### src/rtl/seq_divider.sv
// seq_divider: iterative unsigned restoring divider producing one quotient
// bit per clock behind a start/busy/done handshake. Divide-by-zero is
// reported on the cycle after acceptance without iterating.
module seq_divider #(
    parameter int DIVIDEND_WIDTH = 16,
    parameter int DIVISOR_WIDTH  = 8
) (
    input  logic                      clk,
    input  logic                      rst,
    input  logic                      start,
    input  logic [DIVIDEND_WIDTH-1:0] dividend,
    input  logic [DIVISOR_WIDTH-1:0]  divisor,
    output logic                      busy,
    output logic                      done,
    output logic [DIVIDEND_WIDTH-1:0] quotient,
    output logic [DIVISOR_WIDTH-1:0]  remainder,
    output logic                      div_by_zero
);

    localparam int CW = $clog2(DIVIDEND_WIDTH + 1);

    typedef enum logic [1:0] {
        IDLE = 2'd0,
        RUN  = 2'd1,
        DONE = 2'd2
    } state_t;

    state_t                    state_q,     state_d;
    logic [CW-1:0]             count_q,     count_d;
    // work_q starts as the dividend and fills with quotient bits from the
    // right as the dividend bits are shifted out on the left.
    logic [DIVIDEND_WIDTH-1:0] work_q,      work_d;
    logic [DIVISOR_WIDTH-1:0]  divisor_q,   divisor_d;
    // The partial remainder between steps is always < divisor, so DIVISOR_WIDTH
    // bits hold it; the shifted value used for the compare is one bit wider.
    logic [DIVISOR_WIDTH-1:0]  partial_q,   partial_d;
    logic [DIVIDEND_WIDTH-1:0] quotient_q,  quotient_d;
    logic [DIVISOR_WIDTH-1:0]  remainder_q, remainder_d;
    logic                      dbz_q,       dbz_d;

    logic [DIVISOR_WIDTH:0]    shifted;
    logic                      q_bit;
    logic [DIVISOR_WIDTH-1:0]  partial_next;
    logic [DIVIDEND_WIDTH-1:0] work_next;

    // Next-state, datapath step and result capture for the three-state FSM.
    always_comb begin
        state_d      = state_q;
        count_d      = count_q;
        work_d       = work_q;
        divisor_d    = divisor_q;
        partial_d    = partial_q;
        quotient_d   = quotient_q;
        remainder_d  = remainder_q;
        dbz_d        = dbz_q;

        shifted      = {partial_q, work_q[DIVIDEND_WIDTH-1]};
        q_bit        = (shifted >= {1'b0, divisor_q});
        partial_next = q_bit ? (shifted[DIVISOR_WIDTH-1:0] - divisor_q)
                             : shifted[DIVISOR_WIDTH-1:0];
        work_next    = {work_q[DIVIDEND_WIDTH-2:0], q_bit};

        case (state_q)
            IDLE: begin
                if (start) begin
                    if (divisor != '0) begin
                        state_d   = RUN;
                        work_d    = dividend;
                        divisor_d = divisor;
                        partial_d = '0;
                        count_d   = CW'(DIVIDEND_WIDTH);
                        dbz_d     = 1'b0;
                    end else begin
                        state_d     = DONE;
                        dbz_d       = 1'b1;
                        quotient_d  = '1;
                        remainder_d = '0;
                    end
                end
            end
            RUN: begin
                work_d    = work_next;
                partial_d = partial_next;
                count_d   = count_q - CW'(1);
                if (count_q == CW'(1)) begin
                    state_d     = DONE;
                    quotient_d  = work_next;
                    remainder_d = partial_next;
                end
            end
            DONE: begin
                state_d = IDLE;
            end
            default: begin
                state_d = IDLE;
            end
        endcase
    end

    // State and datapath registers; reset discards any in-flight operation.
    always_ff @(posedge clk) begin
        if (rst) begin
            state_q     <= IDLE;
            count_q     <= '0;
            work_q      <= '0;
            divisor_q   <= '0;
            partial_q   <= '0;
            quotient_q  <= '0;
            remainder_q <= '0;
            dbz_q       <= 1'b0;
        end else begin
            state_q     <= state_d;
            count_q     <= count_d;
            work_q      <= work_d;
            divisor_q   <= divisor_d;
            partial_q   <= partial_d;
            quotient_q  <= quotient_d;
            remainder_q <= remainder_d;
            dbz_q       <= dbz_d;
        end
    end

    assign busy        = (state_q != IDLE);
    assign done        = (state_q == DONE);
    assign quotient    = quotient_q;
    assign remainder   = remainder_q;
    assign div_by_zero = dbz_q;

endmodule

### config.mk
export PLATFORM = ihp-sg13g2
export DESIGN_NAME = seq_divider
export DESIGN_NICKNAME = d
export VERILOG_FILES = /design/src/rtl/seq_divider.sv
export SDC_FILE = /design/constraint.sdc
export NUM_CORES = 1
export LEC_CHECK = 0
export ABC_AREA = 1
export ABC_CLOCK_PERIOD_IN_PS = 3500
export BUFFER_PORTS_ARGS = -buffer_cell sg13g2_buf_2
export CAP_MARGIN = 20
export CORE_MARGIN = 22
export CORE_UTILIZATION = 61
export DETAILED_ROUTE_END_ITERATION = 6
export PLACE_DENSITY = 0.94
export REMOVE_ABC_BUFFERS = 1
export SYNTH_ARGS = -nofsm -noshare
export SYNTH_HDL_FRONTEND = slang
export SYNTH_SLANG_ARGS = --single-unit
### constraint.sdc
create_clock -name clk -period 3.5 [get_ports clk]
set_clock_uncertainty 0.05 [all_clocks]
set_input_delay 1.05 -clock clk [delete_from_list [all_inputs] [get_ports clk]]
set_output_delay 1.05 -clock clk [all_outputs]
set_load 0.02 [all_outputs]
==> flow_summary.toml, run 1 <==
[status]
status = "finished with violations"
violations = "max-fanout violations"

[sta]
fin_crit_ps = 2450
relSlewSlack_pct = 85.3
hold_violations = 0
max_freq_mhz = 407
drv_fanout = 1
worst_slew_pin_slew_ps = 369
setup_tns_ps = 0
drv_slew = 0
finalSetupViolations = 0
period_share_pct = 70.1
rsz0062_at_grt = "no"

[setup_path]
worst-setup-path-type = "input port to register"
start_kind = "input port"
cp_data_arrival_time_ps = 2600
end_kind = "register"
r2r_slack_ps = 1680
critical_path.max_fanout = 8
critPathRequiredTime_ps = 3640
worst_r2r_path_depth = 16

[logic_synthesis]
yosysSeqAreaShare_pct = 53.6
synth_top_area_share_pct = 53.6
ys_ff_latch = 64
synth.distinct_cells = 24
syn_area_sq_um = 5850
postSynthCellCount = 379
syn_area_per_cell_sq_um = 15.4
synth.area.top_cells = "dfrbpq_1 (54%), o21ai_1 (11%), a21oi_1 (7.3%)"
yosysTopAreaCell = "dfrbpq_1"
synth-warning-count = 1

[placed_design]
port_buffers = 53
gp_congestion = 0.490
placed_area_sq_um = 6810
dp_hpwl_mm = 8.91

[grt]
overflow = 0
track_usage_pct = 8.14
grt_max_degree = 17
grt_first_pass_wirelength_mm = 17.9
grt_pass1_vias = 2815
antenna_found_initial = 0

[clocking]
postCtsSetupRepairBufs = 0
cts_hold_buf = 0
cts_sinks = 64
clk_latency_ps = 330
htreeDepth = 4
cts_resized = 0
cts_tree = "done"
clk_pin_slew_worst_paths_ps = 30
root_buffer = "buf_4"
cts_inserted_buffers = 17
cts_buffer_depth = 2

[detailed_routing]
drt_first_pass_iters = 4
ant_nets = 0
drc = 0
wl_metal2_mm = 6.43
routed_wl_mm = 11.4
detail_route.wl_per_cell_um = 22.0
viasPerCell = 5.51
wl_metal3_mm = 4.37
vias = 2855
detail_route.iter0.violations = 296
metal4_wirelength_um = 595

[cells_and_area]
seqCellArea_sq_um = 3140
fin_nets = 547
antenna_cells = 0
fillers = 374
design_area_sq_um = 7200
final_layout_size_suffix_gt1_share_pct = 16.4
multi_input_area_sq_um = 2340
area_growth_pct = 23.1

[pwr]
combPwrFrac_pct = 16.2
power_frac_seq_pct = 57.1
power_density_nw_per_um2 = 278
leakage_nw = 174
ir_drop_v = 0.00392
p_sw_mw = 0.434
p_sw_share_pct = 21.6
power.internal_mw = 1.57
p_clk_share_pct = 26.7

[floorplanning]
die_area_sq_um = 20100
start_util_pct = 63.5
ios = 54
die_width_um = 142
num_rows = 25
die_y_um = 142
well_tap_count = 0
design.core.area_sq_um = 9210

[hold_path]
min_path_cells = 2
hold_class = "register to register"

[job]
maxCapViolCount = 0
state kept, by name, indices dropped and copies added, names as in the netlist:
name,flops
div_by_zero,1
work_q,16
divisor_q,8
count_q,5
quotient,16
state_q,2
remainder,8
partial_q,8
critical path: stages:
cell,delay (ps)
buf_2,70
nor4_1,160
inv_1,60
nor4_1,230
nor2_1,70
nand3b_1,330
inv_2,130
buf_1,140
buf_1,180
o21ai_1,80
a21oi_1,90
cell families after synthesis:
group	after synthesis	synth area share, %
buffers and inverters	54	6.17
and+or+nand+nor	123	17.3
other	1	0.124
DFF	64	53.6
AOI/OAI and AO/OA	123	19.3
xor gates and xnor gates	14	3.48
area by class of cell:
| type | instances | area share, % |
|---|---|---|
| clock buffers | 17 | 5.44 |
| repair buffers | 81 | 9.50 |
| flip-flops and latches | 64 | 43.5 |
| tie cells | 64 | 6.45 |
| multi-input cells | 260 | 32.6 |
| inverters | 32 | 2.52 |
per-stage QoR:
step | total power, mW | util (%) | hold WS (ps) | std cells | worst slack (ps)
after global routing | 2.08 | 78.2 | 253 | 518 | 901
final | 2.00 | 78.2 | 237 | 518 | 1050
after floorplan | 1.36 | - | 228 | 420 | 785
after global placement | 1.45 | 74.0 | 225 | 501 | 843
after CTS | 2.01 | 78.2 | 239 | 518 | 1070
after detailed placement | 1.47 | 74.0 | 230 | 501 | 739
layout by cell type (no fill, tap or decap), types with 12 or more instances in the layout:
cell,count
o21ai_1,71
nor2_1,45
buf_8,16
dfrbpq_1,64
nand2_1,31
inv_1,28
buf_2,53
buf_1,28
a21oi_1,47
nand2b_1,16
tiehi,64
xnor2_1,12
worst paths after layout:
check               from      endpoint
max           divisor[3]  quotient[14]
max reg2reg   work_q[15]  remainder[2]
min reg2reg  div_by_zero   div_by_zero
min          div_by_zero   div_by_zero
power groups by stage:
stage	combinational, mW	clock (mW)	sequential (mW)
after floorplan	0.193	0	1.16
after global placement	0.304	0	1.15
after detailed placement	0.319	0	1.15
after CTS	0.323	0.543	1.14
after global routing	0.359	0.571	1.15
final	0.324	0.535	1.14
synthesized netlist by cell type, drive strengths merged:
cell type / n
a21o: 1
nor4: 3
a21oi: 47
a221oi: 1
dfrbpq: 64
xnor2: 12
nand3b: 2
inv: 32
tiehi: 1
nor2b: 8
nand2: 39
nand2b: 16
xor2: 2
buf: 22
nor3: 1
nand3: 6
a22oi: 3
o21ai: 71
nor2: 48
metal layers:
metal	vias up	part of all wire (%)	GRT usage, %
Metal5	-	0	0
Metal4	0	5.2	0.0706
Metal3	97	38	10.6
Metal2	1236	56	23.6
Metal1	1522	-	-
(Power assumes the default switching activity.)
==> run 2: changes to the inputs <==
--- a/config.mk
+++ b/config.mk
@@ -6,13 +6,13 @@
 export NUM_CORES = 1
 export LEC_CHECK = 0
 export ABC_AREA = 1
-export ABC_CLOCK_PERIOD_IN_PS = 3500
+export ABC_CLOCK_PERIOD_IN_PS = 2100
 export BUFFER_PORTS_ARGS = -buffer_cell sg13g2_buf_2
 export CAP_MARGIN = 20
 export CORE_MARGIN = 22
-export CORE_UTILIZATION = 61
+export CORE_UTILIZATION = 51
 export DETAILED_ROUTE_END_ITERATION = 6
-export PLACE_DENSITY = 0.94
+export PLACE_DENSITY = 0.84
 export REMOVE_ABC_BUFFERS = 1
 export SYNTH_ARGS = -nofsm -noshare
 export SYNTH_HDL_FRONTEND = slang
==> constraint.sdc (replaced) <==
create_clock -name clk -period 2.1 [get_ports clk]
set_clock_uncertainty 0.05 [all_clocks]
set_input_delay 0.63 -clock clk [delete_from_list [all_inputs] [get_ports clk]]
set_output_delay 0.63 -clock clk [all_outputs]
set_load 0.02 [all_outputs]
==> run 2 against run 1 <==
  * Via count shrank 0.42%
  * Final cell count grew 1.4%
  * Non-clock buffer count grew 7
  * Sequential cell count is the same
  * Critical endpoint is now partial_q[2]
  * Combinational power grew 71%
  * Routed wire length grew 0.70%
  * The run still ends with max-fanout violations unresolved
==> flow_summary.toml, run 2 (synthesis results as in run 1) <==
[setup_path]
critPathRequiredTime_ps = 2250
end_kind = "register"
rr_endpoint = "partial_q[2]"
worst_r2r_path_depth = 18
cp_data_arrival_time_ps = 1960
worst-setup-path-type = "register to register"
r2r_slack_ps = 290
r2r-start = "divisor_q[0]"
start_kind = "register"
critical_path.max_fanout = 8

[detailed_routing]
vias = 2843
ant_nets = 0
detail_route.wl_per_cell_um = 21.9
drc = 0
routed_wl_mm = 11.5
detail_route.iter0.violations = 144
viasPerCell = 5.42
drt_first_pass_iters = 4

[clocking]
clk_latency_ps = 330
cts_buffer_depth = 2
cts_inserted_buffers = 17
postCtsSetupRepairBufs = 0
clk_pin_slew_worst_paths_ps = 30
cts_hold_buf = 0
htreeDepth = 4
root_buffer = "buf_4"
cts_resized = 0
cts_sinks = 64
cts_tree = "done"

[sta]
relSlewSlack_pct = 84.8
fin_ws_ps = 294
rsz0062_at_grt = "no"
setup_tns_ps = 0
finalSetupViolations = 0
max_freq_mhz = 554
period_share_pct = 86.0
drv_slew = 0
drv_fanout = 1
fin_crit_ps = 1810
hold_violations = 0
worst_slew_pin_slew_ps = 382

[placed_design]
pre_cts_ws_ps = 21.3
dp_hpwl_mm = 9.00
placed_area_sq_um = 6890
gp_congestion = 0.498
dp.cells = 508
port_buffers = 53

[grt]
overflow = 0
track_usage_pct = 7.39
antenna_found_initial = 0
grt_max_degree = 17
grt_first_pass_wirelength_mm = 18.3
grt_pass1_vias = 2913

[job]
maxCapViolCount = 0

[hold_path]
min_path_cells = 2
whs_endpoint = "div_by_zero"
hold_class = "register to register"
hp-start = "div_by_zero"

[floorplanning]
design.core.area_sq_um = 11300
die_y_um = 151
ios = 54
start_util_pct = 51.9
num_rows = 28
well_tap_count = 0
die_width_um = 151
die_area_sq_um = 22800

[status]
status = "finished with violations"
violations = "max-fanout violations"

[cells_and_area]
antenna_cells = 0
fillers = 582
fin_nets = 554
seqCellArea_sq_um = 3140
final_cell_mix = "o21ai_1 (71), dfrbpq_1 (64), tiehi (64)"
final_layout_size_suffix_gt1_share_pct = 17.5
multi_input_area_sq_um = 2340
area_growth_pct = 24.5
design_area_sq_um = 7280
layout.cells.non_filler = 525
final_common_cell = "o21ai_1"

[pwr]
ir_drop_v = 0.00500
power_density_nw_per_um2 = 460
total_power_mw = 3.35
leakage_nw = 288
run 2: changes by cell type in the layout (fill, tap and decap cells not counted):
cell	delta
buf_2	+4
buf_4	+3
run 2: how the worst max path moves through the flow:
stage | from | slack (ps) | endpoint
final | divisor_q[0] | 290 | partial_q[2]
after global routing | divisor_q[0] | 100 | partial_q[6]
after CTS | divisor[3] | 310 | quotient[6]
after detailed placement | divisor[3] | 20 | quotient[6]
after global placement | divisor[3] | 110 | work_q[9]
after floorplan | state_q[0] | -280 | work_q[0]
run 2: final cells by class:
cell class	count	area share, %
Sequential cell	64	43.1
Inverter	32	2.49
Multi-Input combinational cell	260	32.2
Tie cell	64	6.38
Timing Repair Buffer	88	10.5
Clock buffer	17	5.38
run 2: worst max-delay path: stages (launching register included):
cell,delay [ps]
dfrbpq_1,200
inv_2,40
nor2_2,60
o21ai_1,110
nand2_1,70
nand2_2,80
nand2_2,50
nand2_2,70
nand2_2,40
nand2_2,70
nand2_2,40
nand3_1,120
nand3_1,90
nand2_2,90
nor2_2,190
nand2_1,100
o21ai_1,80
nor2b_1,60
nor2_1,70
run 2: metrics by stage:
stage	util (%)	hold slack (ps)
finish	64.6	237
global route	64.6	254
CTS	64.6	241
detailed placement	61.1	231
global placement	61.1	226
floorplan	-	228
run 2: where the power goes:
group	switching, mW	internal [mW]
sequential	0.0603	1.84
clock	0.322	0.573
combinational	0.342	0.211
run 2: per-layer routing:
metal	routed length, um	share of wire (%)	up-vias	global-route usage (%)
Metal1	-	-	1532	-
Metal2	6570	57	1241	20.2
Metal3	4370	38	70	10.3
Metal4	536	4.7	0	0.313
Metal5	0	0	-	0
==> run 3: changes to the inputs <==
--- a/config.mk
+++ b/config.mk
@@ -5,14 +5,12 @@
 export SDC_FILE = /design/constraint.sdc
 export NUM_CORES = 1
 export LEC_CHECK = 0
-export ABC_AREA = 1
 export ABC_CLOCK_PERIOD_IN_PS = 2100
 export BUFFER_PORTS_ARGS = -buffer_cell sg13g2_buf_2
-export CAP_MARGIN = 20
 export CORE_MARGIN = 22
-export CORE_UTILIZATION = 51
+export CORE_UTILIZATION = 52
 export DETAILED_ROUTE_END_ITERATION = 6
-export PLACE_DENSITY = 0.84
+export PLACE_DENSITY = 0.85
 export REMOVE_ABC_BUFFERS = 1
 export SYNTH_ARGS = -nofsm -noshare
 export SYNTH_HDL_FRONTEND = slang
==> run 3 against run 2 <==
  * The run still ends with max-fanout violations unresolved
  * Combinational power shrank 37%
  * Critical path depth shrank 11
  * Register-to-register slack gained 130 ps
  * Global-route usage is essentially flat
  * Core utilization shrank 0.38 points
  * Synthesized cell count grew 7.7%
  * Largest power group unchanged
==> flow_summary.toml, run 3 <==
[cells_and_area]
fin_nets = 580
final_layout_size_suffix_gt1_share_pct = 14.2
area_growth_pct = 22.0
final_cell_mix = "nor2_1 (64), dfrbpq_1 (64), tiehi (64)"
final_core_util_pct = 64.2
antenna_cells = 0
layout.cells.non_filler = 551

[sta]
rsz0062_at_grt = "no"
drv_slew = 0
fin_crit_ps = 1760
finalSetupViolations = 0
drv_fanout = 1
period_share_pct = 83.8
worst_slew_pin_slew_ps = 323
relSlewSlack_pct = 87.1
fin_ws_ps = 340
max_freq_mhz = 568
setup_tns_ps = 0
hold_violations = 0

[clocking]
cts_inserted_buffers = 17
htreeDepth = 4
cts_hold_buf = 0
root_buffer = "buf_4"
clk_latency_ps = 330
clk_pin_slew_worst_paths_ps = 30
cts_tree = "done"
postCtsSetupRepairBufs = 0
cts_sinks = 64
cts_buffer_depth = 2
cts_resized = 0

[setup_path]
path_depth = 7
startpoint = "divisor[3]"
worst_r2r_path_depth = 8
cp_slowest_stage_delay_ps = 270
r2r_slack_ps = 420
cp_data_arrival_time_ps = 1900
r2r-start = "partial_q[0]"
end_kind = "register"
crit_path_cell_trace = "buf_2 -> nor4_1 -> nand4_1 -> a21oi_2 -> buf_1 -> nor2_1 -> nor3_1"
rr_endpoint = "partial_q[2]"
worst-setup-path-type = "input port to register"
critPathRequiredTime_ps = 2240
critical-path-top-delay-family = "simple AND/OR/NAND/NOR gates"
crit_slowest_cell = "nor4_1"
start_kind = "input port"
critical_path.max_fanout = 8
timing.critical_path.buf_inv = 2
crit_path_end = "quotient[7]"

[pwr]
total_power_mw = 3.02
power_density_nw_per_um2 = 390
ir_drop_v = 0.00405
leakage_nw = 308

[detailed_routing]
detail_route.iter0.violations = 186
vias = 3154
drt_first_pass_iters = 4
routed_wl_mm = 12.4
drc = 0
ant_nets = 0
detail_route.wl_per_cell_um = 22.5
viasPerCell = 5.72

[status]
violations = "max-fanout violations"
status = "finished with violations"

[logic_synthesis]
synth-warning-count = 1
ys_ff_latch = 64
yosysSeqAreaShare_pct = 49.5
synth.area.top_cells = "dfrbpq_1 (49%), nor3_1 (7.7%), nor2_1 (7.3%)"
synth.distinct_cells = 33
synth_common_cells = "dfrbpq_1 (64), nor2_1 (64), nor3_1 (54), nand2_1 (43), a21oi_1 (26)"
synth_top_area_share_pct = 49.5
syn_area_sq_um = 6340
postSynthCellCount = 408
yosysTopAreaCell = "dfrbpq_1"
syn_area_per_cell_sq_um = 15.5
synth_ff_type = "dfrbpq_1"

[grt]
grt_max_degree = 17
antenna_found_initial = 0
overflow = 0
grt_first_pass_wirelength_mm = 19.8
track_usage_pct = 7.36
grt_pass1_vias = 3141

[placed_design]
dp_hpwl_mm = 9.90
pre_cts_ws_ps = 21.5
dp.cells = 534
gp_congestion = 0.514
port_buffers = 53

[hold_path]
hold_class = "register to register"

[floorplanning]
design.core.area_sq_um = 12000
start_util_pct = 52.6
die_width_um = 154
num_rows = 29
die_area_sq_um = 23800
well_tap_count = 0
ios = 54
die_y_um = 154

[job]
maxCapViolCount = 0
==> run 3: worst min-delay path, stage by stage (launching register included) <==
cell and delay [ps]:
dfrbpq_1 170, nand2_1 30, o21ai_1 40
==> run 3: cell families (layout without fill, tap and decap cells) <==
family	Yosys count	count (layout)	share of synthesized area [%]
flip-flops	64	64	49.5
other	1	64	0.115
XOR/XNOR	10	10	2.29
buffers and inverters	34	114	3.75
AO/OA/AOI/OAI	63	63	10.0
multiplexers	18	18	5.15
AND/OR/NAND/NOR	218	218	29.2
==> run 3: worst min path at each step <==
| stage | start | endpoint | slack, ps | cells after the start |
|---|---|---|---|---|
| floorplan | count_q[2] | count_q[2] | 230 | 2 |
| global placement | remainder[6] | remainder[6] | 220 | 2 |
| detailed placement | remainder[7] | remainder[7] | 230 | 2 |
| CTS | remainder[7] | remainder[7] | 240 | 2 |
| global route | remainder[7] | remainder[7] | 250 | 2 |
| finish | remainder[7] | remainder[7] | 230 | 2 |
==> run 3: layout make-up <==
cell class	count	area [sq um]
fill	631	4320
sequential	64	3140
multi-input combinational	309	2960
timing repair buffer	85	719
tie	64	464
clock buffer	17	392
inverter	12	65.3
==> run 3: per-stage QoR <==
step / cell area, sq um / hold WS [ps]
final: 7730 / 231
after global routing: 7730 / 249
after CTS: 7730 / 236
after detailed placement: 7340 / 227
after global placement: 7340 / 222
after floorplan: 6620 / 226
==> run 3: power breakdown <==
group	switching, mW	total [mW]	internal (mW)
sequential	0.0377	1.77	1.73
combinational	0.205	0.347	0.142
clock	0.327	0.901	0.573
==> run 3: routing by layer <==
metal / global-route usage (%) / up-vias / routed length, um
Metal1: - / 1671 / -
Metal2: 20.2 / 1412 / 7040
Metal3: 10.4 / 71 / 5050
Metal4: 0 / 0 / 285
Metal5: 0 / - / 0
